### src/rtl/pc_sequencer.sv
// rtl/pc_sequencer.sv - fetch-stage PC sequencer with delay slot and halt detection
// Optional feature macro: PC_EXCEPTION_EN (adds exc_req and exception vectoring).
module pc_sequencer #(
    parameter int unsigned      WIDTH        = 32,
    parameter logic [WIDTH-1:0] RESET_VECTOR = WIDTH'(32'hBFC00000),
    parameter logic [WIDTH-1:0] HALT_ADDR    = '0,
    parameter logic [WIDTH-1:0] INCR         = WIDTH'(4),
    parameter logic [WIDTH-1:0] EXC_VECTOR   = WIDTH'(32'hBFC00380)
) (
    input  logic             clk,
    input  logic             reset,
    input  logic             stall,
    input  logic             redirect_valid,
    input  logic [WIDTH-1:0] redirect_target,
`ifdef PC_EXCEPTION_EN
    input  logic             exc_req,
`endif
    output logic [WIDTH-1:0] pc,
    output logic [WIDTH-1:0] pc_plus_incr,
    output logic             in_delay_slot,
    output logic             halt
);

    typedef enum logic [1:0] {
        NORMAL = 2'd0,
        DELAY  = 2'd1,
        HALTED = 2'd2
    } state_t;

    state_t           state_q, state_d;
    logic [WIDTH-1:0] pc_q, pc_d;
    logic [WIDTH-1:0] tgt_q, tgt_d;
    logic             ds_q, ds_d;
    logic             halt_q, halt_d;

    assign pc            = pc_q;
    assign pc_plus_incr  = pc_q + INCR;
    assign in_delay_slot = ds_q;
    assign halt          = halt_q;

`ifndef PC_EXCEPTION_EN
    logic unused_exc_vector;
    assign unused_exc_vector = ^EXC_VECTOR;
`endif

    always_ff @(posedge clk) begin
        if (!reset) begin
            state_q <= NORMAL;
            pc_q    <= RESET_VECTOR;
            tgt_q   <= '0;
            ds_q    <= 1'b0;
            halt_q  <= 1'b0;
        end else begin
            state_q <= state_d;
            pc_q    <= pc_d;
            tgt_q   <= tgt_d;
            ds_q    <= ds_d;
            halt_q  <= halt_d;
        end
    end

    always_comb begin
        state_d = state_q;
        pc_d    = pc_q;
        tgt_d   = tgt_q;
        ds_d    = ds_q;
        halt_d  = halt_q;

        case (state_q)
            NORMAL: begin
                if (!stall) begin
                    pc_d = pc_plus_incr;
                    if (redirect_valid) begin
                        tgt_d   = redirect_target;
                        state_d = DELAY;
                        ds_d    = 1'b1;
                    end
                end
            end
            DELAY: begin
                // Branches inside the delay slot lose to the pending redirect.
                if (!stall) begin
                    ds_d = 1'b0;
                    if (tgt_q != HALT_ADDR) begin
                        pc_d    = tgt_q;
                        state_d = NORMAL;
                    end else begin
                        halt_d  = 1'b1;
                        state_d = HALTED;
                    end
                end
            end
            HALTED: begin
            end
            default: begin
                state_d = NORMAL;
                ds_d    = 1'b0;
            end
        endcase

`ifdef PC_EXCEPTION_EN
        if (!stall && exc_req && (state_q != HALTED)) begin
            pc_d    = EXC_VECTOR;
            state_d = NORMAL;
            ds_d    = 1'b0;
            tgt_d   = '0;
            halt_d  = halt_q;
        end
`endif
    end

endmodule
### config.mk
export PLATFORM = asap7
export DESIGN_NAME = pc_sequencer
export DESIGN_NICKNAME = d
export VERILOG_FILES = /design/src/rtl/pc_sequencer.sv
export SDC_FILE = /design/constraint.sdc
export NUM_CORES = 1
export LEC_CHECK = 0
export ABC_CLOCK_PERIOD_IN_PS = 615
export BUFFER_PORTS_ARGS = -buffer_cell BUFx2_ASAP7_75t_R
export CORE_ASPECT_RATIO = 1.25
export CORE_MARGIN = 1
export CORE_UTILIZATION = 55
export CORNER = WC
export CTS_CLUSTER_SIZE = 28
export DETAILED_ROUTE_END_ITERATION = 8
export PLACE_DENSITY = 0.88
export SLEW_MARGIN = 20
export SYNTH_ARGS = -nofsm -noshare
export SYNTH_HDL_FRONTEND = slang
export SYNTH_SLANG_ARGS = --single-unit
export TNS_END_PERCENT = 30
### constraint.sdc
# times in ps, capacitances in fF
create_clock -name clk -period 615 [get_ports clk]
set_input_delay 92.25 -clock clk [delete_from_list [all_inputs] [get_ports clk]]
set_output_delay 92.25 -clock clk [all_outputs]
set_load 10 [all_outputs]
# Yosys cells after proc, flatten, opt, wreduce, memory -nomap -nowiden
# Index checks and enable logic that the tools add are counted.
[classes]
n_addsub = 1
eq_ne = 6
muxes = 13
n_bitwise = 3
reduce_logical = 7
[ops]
columns = ["operator", "n"]
rows = [
  ["32-bit two-way mux", 3],
  ["32-bit case mux with 2 select lines", 1],
  ["32-bit by 3-bit adder with 32-bit output, second input constant", 1],
  ["32-bit nonzero test", 1],
  ["2-bit two-way mux", 4],
  ["2-bit inequality test, second input constant", 4],
  ["4-bit AND reduction", 2],
  ["2-bit case mux with 3 select lines", 1],
  ["3-bit AND reduction", 2],
  ["1-bit two-way mux", 3],
  ["1-bit NOT", 3],
  ["1-bit case mux with 3 select lines", 1],
  ["2-bit by 1-bit == test with 1-bit output, second input constant", 1],
  ["2-bit == test, second input constant", 1],
  ["2-bit logical NOT", 1],
  ["2-bit nonzero test", 1],
]
[word_totals]
register_bits = 68
in_bits = 36

# Depth between registers and ports, before layout
# Gate-level depths: netlist of run 1.
[depth]
depth_word = 4
mapped_depth = 8

# Worst setup path before layout of run 1
# Ideal clock, no wire load.
[synth_path]
kind = "reg-to-output"
start = "reg pc_q[2] (netlist: pc[2])"
end = "out pc_plus_incr[29]"
arrival_ps = 609.8
required_time_ps = 522.8
setup_slack_ps = -87.0
path_stages_with_launch = 9
cell_sequence = "DFFHQNx1 BUFx6f OR5x2 OR3x2 OR4x1 BUFx6f OR2x2 XNOR2x1 INVx1"
[synth_between]
elab_chain_len = 1
[synth_rtl]
columns = ["element", "line_no", "text"]
rows = [
  ["start: declaration", "31", "logic [WIDTH-1:0] pc_q, pc_d;"],
  ["start signal: assignment", "55", "pc_q <= pc_d;"],
  ["32-bit by 3-bit adder with 32-bit output", "37", "assign pc_plus_incr = pc_q + INCR;"],
  ["end: declaration", "19", "output logic [WIDTH-1:0] pc_plus_incr,"],
]
# No other way between the ends.

# Worst setup path in the final report of run 1
[layout_path]
start = "reg pc_q[8] (netlist: pc[8])"
end = "out pc_plus_incr[30]"
# Same word-level chain as after synthesis.

==> results_dict.tcl, run 1 <==
set metrics [dict create \
    cpMaxStageDelayCell "OR5x1" \
    final_nets 594 \
    outcome "complete, but fails checks" \
    dr.pass1.iters 4 \
    start_util_pct 55.7 \
    cts-buffers-inserted 9 \
    synthTopCellsByArea "DFFHQNx1, OA211x2, BUFx2" \
    vdd_drop_max_mv 1.74 \
    crit_chain "OR5x1 > OR4x1 > OR4x1 > OR3x1 > NAND2x1 > AND2x4 > BUFx12f" \
    tightestPinTransition_ps 205 \
    cp.arrival_ps 559 \
    grt_use_m3_pct 20.9 \
    p_leak_nw 913 \
    syn2layout_area_growth_pct 18.0 \
    placed_area_um2 64.4 \
    violations "setup timing" \
    min_from "redirect_target[8]" \
    slowest_delay_ps 87 \
    grt_pass1_wl_um 1960 \
    worstSetupPathType "reg2out" \
    design.die.area_um2 150 \
    wl_m3_um 631 \
    crit_path_frequent_cell "OR4x1" \
    clk_pin_slew_ps 31 \
    num_io_pins 102 \
    synth.top_cell.area_share_pct 33.9 \
    dr_wl_m4_um 126 \
    syn_nets 511 \
    hpwlAfterDp_um 944 \
    reg2regPathDepth 7 \
    gp_congestion 0.552 \
    start_kind "register" \
    vias_per_cell 7.07 \
    slew_headroom_pct 36.0 \
    path_buf_inv 1 \
    fin_skew_ps 5.41 \
    post-route-period-util_pct 106 \
    final_util_pct 65.8 \
    ctsHoldBuffers 0 \
    cts.path.max_buffers 2 \
    final-setup-viol-count 11 \
    setup_ws_ps -36.2 \
    setup_tns_ps -180 \
    htreeDepth 3 \
    critical_path_required_ps 523 \
    fillCellCount 517 \
    cap_violations 0 \
    avgSynthCellArea_um2 0.121 \
    netlist_instances 475 \
    die_x_um 11.2 \
    rr_startpoint "tgt_q[15]" \
    busiest_layer "M3" \
    endpoint_kind "primary output" \
    grt_max_degree 49 \
    hold_viol 0 \
    cpLargestDelayFamily "simple AND/OR/NAND/NOR gates" \
    yosysSeqAreaShare_pct 33.9 \
    maxSlewViolCount 0 \
    port_buffers 101 \
    postRouteAntennaNets 0 \
    cts_tree "done" \
    hp-class "in2reg" \
    worstHoldEndpoint "tgt_q[8]" \
    root_buffer "BUFx4" \
    critical_path_depth 7 \
    rows 42 \
    totalWireLength_um 1260 \
    power_density_mw_per_mm2 3630 \
    design_area_um2 68.1 \
    use_m4_pct 2.65 \
    wirelength_m2_um 422 \
    clkLatencyLatePin_ps 89 \
    syn_area_um2 57.7 \
    drc_errors 0 \
    grt_setup_unrepaired "yes" \
    holdPathStages 2 \
    grt_pass1_vias 4371 \
    fin_crit_ps 651 \
    die_y_um 13.5 \
    rrSetupSlack_ps 64 \
    synth_area_leader_cell "DFFHQNx1" \
    antenna_cells 0 \
    drive_above_1_share_pct 49.0 \
    ys_types 32 \
    cts_sinks 67 \
    synth_warnings 1 \
    overflow 0 \
    fmax_ghz 1.54 \
    vias 4558 \
    coreArea_um2 103 \
    ys_ff_latch 67 \
    grt.total_usage_pct 10.1 \
    drt_iter0_drc 84 \
    m2_usage_pct 20.3 \
    r2r_end "pc[24]" \
    worstPathMaxFanout 5 \
    avgRoutedWirePerCell_um 1.95 \
]
## worst max-delay path by stage
stage | startpoint | end
2_1_floorplan | pc[2] | pc_plus_incr[30]
3_3_place_gp | pc[12] | pc_plus_incr[30]
3_5_place_dp | pc[15] | pc_plus_incr[30]
4_1_cts | pc[8] | pc_plus_incr[30]
5_1_grt | pc[8] | pc_plus_incr[30]
6_report | pc[8] | pc_plus_incr[30]
## final cells by class
type	instances	area [um2]	share of cell area [%]
well taps	84	2.45	3.60
repair buffers	144	12.0	17.7
flip-flops and latches	67	19.6	28.7
inverters	42	1.92	2.83
multi-input cells	294	30.9	45.3
clock buffers	14	1.28	1.88
## metal layers
layer | vias to the layer above | part of all wire, %
M1 | 1765 | -
M2 | 2366 | 34
M3 | 341 | 50
M4 | 86 | 10
M5 | 0 | 6.2
M6 | 0 | 0
M7 | - | 0
## report_power, final
group	switching, mW	total, mW	internal (mW)
Combinational	0.0432	0.0730	0.0291
Clock	0.0320	0.0587	0.0267
Sequential	0.00565	0.115	0.109
## what timing repair did
action / in CTS / in global routing
setup buffers: 7 / 5
resized for setup: 42 / 14
setup endpoints to repair: 16 / 19
pin swaps: 12 / 7
## per-stage QoR
stage / worst slack [ps] / instances / hold slack (ps) / power (mW)
after floorplan: -40.5 / 475 / 94.9 / 0.178
after global placement: 36.6 / 617 / 102 / 0.187
after detailed placement: 32.8 / 617 / 103 / 0.188
after CTS: -34.2 / 638 / 48.8 / 0.245
after global routing: -49.1 / 645 / 44.0 / 0.253
final: -36.2 / 645 / 49.9 / 0.247
## cell usage after synthesis
library cell,count
OR2x2,6
OR4x2,2
AND4x1,9
NOR2x1,20
AO221x1,1
OA211x2,42
AOI21x1,6
BUFx6f,2
AO21x1,28
OAI21x1,3
OR3x2,1
AND3x1,11
XNOR2x1,1
NAND2x1,52
BUFx4f,3
AND5x1,5
NOR3x1,2
AO32x1,5
OR3x1,20
DFFHQNx1,67
BUFx2,66
BUFx4,1
AOI211x1,8
OA21x2,29
OR4x1,8
OR2x4,1
XOR2x2,1
OR5x2,1
INVx1,42
AND2x2,10
XNOR2x2,17
OR5x1,5
## cell families (layout without fill, tap and decap cells)
group | count (synthesis) | count (layout) | synth area share [%]
buffers and inverters | 114 | 200 | 12.8
flip-flops | 67 | 67 | 33.9
AO/OA/AOI/OAI | 122 | 122 | 23.4
XOR/XNOR | 19 | 19 | 5.31
AND/OR/NAND/NOR | 153 | 153 | 24.6
## sequential cells by signal, indices dropped and copies added (netlist names)
name / cells
state_q: 2
pc: 32
halt: 1
tgt_q: 32
## cells in the final DEF (no fill, tap or decap), types with 2 or more instances in the layout
cell type  instances
OR5x1              5
AND4x1             9
AO21x1            28
OR3x2              3
INVx3              2
AO32x1             5
OAI21x1            3
BUFx2            122
OA21x2            29
OA211x2           42
AND5x1             5
BUFx4f             2
OR2x2              6
AND2x2             9
BUFx3              8
NOR2x1            20
OR4x1              8
XNOR2x2           17
NAND2x1           52
DFFHQNx1          66
BUFx6f            15
BUFx4              9
AOI211x1           8
OR3x1             18
AND3x1            11
INVx1             38
OR4x2              2
INVx2              2
NOR3x1             2
AOI21x1            6
(Power assumes the default switching activity.)
==> run 2, diff against run 1 <==
PLACE_DENSITY = default   (was 0.88)
PLACE_DENSITY_LB_ADDON = 0.15   (was default)
RECOVER_POWER = 50   (was default)
==> run 2 against run 1 <==
- the run still ends with setup timing unresolved
- clock-buffer cell count decreased by 1
- global-route usage increased by 0.096 points
- register-to-register slack about the same
- largest power group unchanged
- clock skew increased by 0.78 ps
- die area unchanged
==> results_dict.tcl, run 2 (same netlist as run 1, synthesis figures left out) <==
set metrics [dict create \
    design.die.area_um2 150 \
    post-route-period-util_pct 105 \
    whs_ps 47.6 \
    start_util_pct 55.7 \
    vias_per_cell 6.97 \
    cts_sinks 67 \
    clkLatencyLatePin_ps 90 \
    tightestPinTransition_ps 309 \
    mostFrequentLayoutCells "BUFx2, DFFHQNx1, NAND2x1, OA211x2, INVx1" \
    final_nets 590 \
    drive_above_1_share_pct 48.8 \
    overflow 0 \
    p_clk_share_pct 27.7 \
    setup_tns_ps -148 \
    clk_pin_slew_ps 35 \
    setup_ws_ps -33.6 \
    totalWireLength_um 1240 \
    htreeDepth 3 \
    worstSetupPathType "reg2out" \
    vdd_drop_max_mv 1.71 \
    reg2regPathDepth 7 \
    grt_pass1_vias 4230 \
    p_int_mw 0.174 \
    rr_startpoint "tgt_q[31]" \
    slew_headroom_pct 3.39 \
    grt.total_usage_pct 10.2 \
    coreArea_um2 103 \
    num_io_pins 102 \
    avgRoutedWirePerCell_um 1.93 \
    hp-class "in2reg" \
    worstPathMaxFanout 5 \
    power_density_mw_per_mm2 3800 \
    mostFrequentLayoutCell "BUFx2" \
    final-setup-viol-count 10 \
    endpoint_kind "primary output" \
    grt_max_degree 49 \
    start_kind "register" \
    power_frac_seq_pct 44.4 \
    violations "setup timing" \
    die_x_um 11.2 \
    p_leak_nw 916 \
    p_sw_mw 0.0839 \
    postRouteAntennaNets 0 \
    drt_iter0_drc 105 \
    finalNonFillerCells 643 \
    worstHoldEndpoint "tgt_q[26]" \
    dp_slack_ps 31.4 \
    hpwlAfterDp_um 914 \
    fin_skew_ps 6.20 \
    dpl.cell_count 616 \
    fmax_ghz 1.54 \
    maxSlewViolCount 0 \
    critical_path_required_ps 523 \
    p_comb_share_pct 27.9 \
    dr.pass1.iters 4 \
    hold_viol 0 \
    vias 4484 \
    syn2layout_area_growth_pct 18.2 \
    cts_tree "done" \
    placed_area_um2 64.2 \
    fillCellCount 576 \
    die_y_um 13.5 \
    rows 42 \
    holdPathStages 2 \
    grt_setup_unrepaired "yes" \
    cts.path.max_buffers 2 \
    r2r_end "pc[27]" \
    rrSetupSlack_ps 65 \
    grt_pass1_wl_um 1970 \
    outcome "complete, but fails checks" \
    design_area_um2 68.2 \
    cp.arrival_ps 556 \
    ctsHoldBuffers 0 \
    cts-buffers-inserted 9 \
    min_from "redirect_target[26]" \
    port_buffers 101 \
    netSwitchingFraction_pct 32.4 \
    gp_congestion 0.535 \
    fin_crit_ps 649 \
    root_buffer "BUFx4" \
    drc_errors 0 \
    antenna_cells 0 \
    cap_violations 0 \
]
run 2: cell types whose count changed in the layout (fill, tap and decap cells not counted):
cell,before,now
BUFx6f,15,16
BUFx3,8,4
INVx3,2,5
BUFx5,1,0
BUFx2,122,119
BUFx10,0,2
run 2: critical path, stage by stage (launching register included):
cell and delay (ps):
DFFHQNx1 84, OR5x1 87, OR4x1 74, OR4x1 79, OR3x1 58, NAND2x1 22
AND2x4 34, BUFx12f 28
run 2: through the flow:
stage,util (%),total power [mW]
2_1_floorplan,-,0.178
3_3_place_gp,62.1,0.188
6_report,65.9,0.259
3_5_place_dp,62.1,0.188
4_1_cts,65.4,0.259
5_1_grt,65.9,0.266
run 2: layer usage:
| layer | track usage, % | routed length, um | vias to the layer above |
|---|---|---|---|
| M4 | 3.76 | 132 | 67 |
| M5 | 3.75 | 52 | 0 |
| M2 | 22.3 | 458 | 2355 |
| M3 | 19.9 | 598 | 303 |
| M6 | 0 | 0 | 0 |
| M1 | - | - | 1759 |
| M7 | 0 | 0 | - |
run 2: timing repair:
| item | in CTS | in global routing |
|---|---|---|
| cloned | 0 | 0 |
| setup buffers | 8 | 3 |
| endpoints found under the setup margin | 16 | 19 |
| resized for setup | 46 | 12 |
| pin swaps | 8 | 9 |
run 2: worst max path at each step:
stage                       endpoint  depth (start not counted)  slack, ps  startpoint
finish              pc_plus_incr[30]                          7        -34      pc[12]
global route        pc_plus_incr[30]                          7        -56      pc[12]
floorplan           pc_plus_incr[30]                          8        -40       pc[2]
detailed placement  pc_plus_incr[30]                          7         31      pc[12]
CTS                 pc_plus_incr[30]                          7        -37       pc[8]
global placement    pc_plus_incr[30]                          7         36      pc[12]
run 2: final cells by class:
cell class              instances  area (um2)  share of cell area (%)
inverters                      42        1.92                    2.82
multi-input cells             294        30.9                    45.3
well taps                      84        2.45                    3.59
repair buffers                140        11.7                    17.1
clock buffers                  13        1.52                    2.22
flip-flops and latches         67        19.6                    28.7
clock inverters                 3       0.219                   0.321
run 2: power by group through the flow:
stage               Sequential (mW)  Clock [mW]  Combinational [mW]
finish                        0.115      0.0717              0.0722
global route                  0.115      0.0756              0.0748
CTS                           0.115      0.0724              0.0715
detailed placement            0.119           0              0.0691
global placement              0.119           0              0.0691
floorplan                     0.119           0              0.0587
==> run 3, diff against run 2 <==
ABC_AREA = 1   (was default)
CORE_UTILIZATION = 50   (was 55)
==> run 3 against run 2 <==
- the run ends with slew limit unresolved
- wire length is 15% higher
- clock-buffer cell count rose by 1
- cell area up 18%
- cell count grew 22%
- worst setup slack better by 51 ps
- register-to-register slack better by 75 ps
- worst hold slack worse by 2.7 ps
- highest routed layer unchanged
==> results_dict.tcl, run 3 <==
set metrics [dict create \
    post-route-period-util_pct 97.2 \
    synth_fa_ha_area_share_pct 0 \
    worstPathMaxFanout 3 \
    dpl.cell_count 737 \
    endpoint_kind "primary output" \
    cap_violations 0 \
    syn2layout_area_growth_pct 16.0 \
    critical_path_required_ps 523 \
    synth_comb_area_leader "simple AND/OR/NAND/NOR gates" \
    dp_slack_ps 59.1 \
    final_nets 722 \
    overflow 0 \
    avgSynthCellArea_um2 0.116 \
    antenna_cells 0 \
    yosys.area_share.simple_pct 36.6 \
    p_leak_nw 938 \
    ctsHoldBuffers 0 \
    hp-class "in2reg" \
    mostFrequentLayoutCell "BUFx2" \
    yosysSeqAreaShare_pct 28.3 \
    worstHoldEndpoint "tgt_q[5]" \
    vdd_drop_max_mv 1.73 \
    reg2regPathDepth 8 \
    cts_tree "done" \
    slew_headroom_pct -44.0 \
    fillCellCount 796 \
    mostFrequentLayoutCells "BUFx2, NAND2x1, NOR2x1, DFFHQNx1, INVx1" \
    cts-buffers-inserted 9 \
    finalNonFillerCells 787 \
    totalWireLength_um 1430 \
    synth_area_leader_cell "DFFHQNx1" \
    synth_warnings 1 \
    design.die.area_um2 190 \
    gp_congestion 0.575 \
    fin_crit_ps 598 \
    coreArea_um2 136 \
    hold_viol 0 \
    placed_area_um2 75.2 \
    grt_pass1_wl_um 2250 \
    synth-xor-area-share_pct 2.09 \
    clk_pin_slew_ps 35 \
    rr_startpoint "state_q[1]" \
    yosysMostFrequentCell "NAND2x1" \
    rows 48 \
    dr.pass1.iters 3 \
    outcome "complete, but fails checks" \
    fmax_ghz 1.67 \
    grt_max_degree 49 \
    violations "slew limit" \
    tightestPinTransition_ps 461 \
    root_buffer "BUFx4" \
    p_total_mw 0.292 \
    num_io_pins 102 \
    drt_iter0_drc 54 \
    synthTopCellsByArea "DFFHQNx1, NAND2x1, NOR2x1" \
    netlist_instances 594 \
    setup_ws_ps 17.3 \
    vias 4943 \
    synthTopCellsByCount "NAND2x1, NOR2x1, DFFHQNx1, INVx1, BUFx2" \
    vias_per_cell 6.28 \
    synth_compound_area_share_pct 22.5 \
    postRouteAntennaNets 0 \
    power_density_mw_per_mm2 3640 \
    grt_setup_unrepaired "yes" \
    worstSetupPathType "reg2out" \
    grt.total_usage_pct 9.35 \
    rrSetupSlack_ps 140 \
    drive_above_1_share_pct 37.3 \
    die_x_um 12.5 \
    fin_skew_ps 7.00 \
    ys_ff_latch 67 \
    syn_nets 630 \
    die_y_um 15.1 \
    synth.top_cell.area_share_pct 28.3 \
    grt_pass1_vias 4839 \
    min_from "redirect_target[5]" \
    syn_area_um2 69.2 \
    avgRoutedWirePerCell_um 1.81 \
    cts_sinks 67 \
    htreeDepth 3 \
    whs_ps 44.8 \
    maxSlewViolCount 30 \
    start_util_pct 50.9 \
    clkLatencyLatePin_ps 93 \
    ys_types 27 \
    synthArstFlopShare_pct 0 \
    hpwlAfterDp_um 1120 \
    critPathLaunch "pc[11]" \
    cts.path.max_buffers 2 \
    holdPathStages 2 \
    synthFlopType "DFFHQNx1" \
    cp.arrival_ps 505 \
    final-setup-viol-count 0 \
    port_buffers 101 \
    drc_errors 0 \
    start_kind "register" \
    design_area_um2 80.2 \
    r2r_end "pc[12]" \
]
run 3: report_power, final:
group	total, mW	internal, mW	switching (mW)
logic	0.0890	0.0310	0.0572
clock network	0.0845	0.0474	0.0371
registers	0.118	0.110	0.00871
run 3: cell families after synthesis:
| family | Yosys count |
|---|---|
| simple gates | 261 |
| compound gates | 138 |
| buf+inv | 119 |
| flops | 67 |
| xor+xnor | 9 |
run 3: layout make-up:
class,count,area (um2),area share [%]
timing repair buffer,141,10.5,13.1
clock inverter,2,0.146,0.182
sequential,67,19.6,24.4
multi-input combinational,408,42.6,53.2
clock buffer,14,1.91,2.38
tap,96,2.80,3.49
inverter,59,2.68,3.35
run 3: how the worst max path moves through the flow:
stage | endpoint | cells past startpoint | slack, ps
2_1_floorplan | pc_plus_incr[31] | 7 | 7
3_3_place_gp | pc_plus_incr[31] | 8 | 67
3_5_place_dp | pc_plus_incr[31] | 8 | 59
4_1_cts | pc_plus_incr[26] | 9 | 7
5_1_grt | pc_plus_incr[25] | 9 | -4
6_report | pc_plus_incr[25] | 9 | 17
run 3: worst max-delay path, stage by stage (launching register included):
cell      delay (ps)
DFFHQNx1         107
NOR2x1            40
NAND2x1           34
NOR2x1            35
NAND2x2           30
INVx1             27
NAND2x1           35
NAND2x1           24
AND2x2            34
BUFx3             43
run 3: layer usage:
layer	up-vias	wire, um	GRT usage, %
M5	0	61	3.45
M2	2614	535	19.8
M7	-	0	0
M4	69	103	3.08
M3	207	726	19.1
M1	2053	-	-
M6	0	0	0
run 3: what timing repair did:
item                                   in CTS  in global routing
gates resized for setup                     5                  5
endpoints found under the hold margin       0                  0
pin swaps                                   4                 11
setup buffers                              19                 15
gates cloned                                0                  0
setup endpoints to repair                  12                  5
run 3: stage by stage:
| step | util, % | TNS, ps |
|---|---|---|
| 3_3_place_gp | 55.4 | 0 |
| 2_1_floorplan | - | 0 |
| 6_report | 59.1 | 0 |
| 4_1_cts | 58.1 | 0 |
| 5_1_grt | 59.1 | -4.23 |
| 3_5_place_dp | 55.4 | 0 |
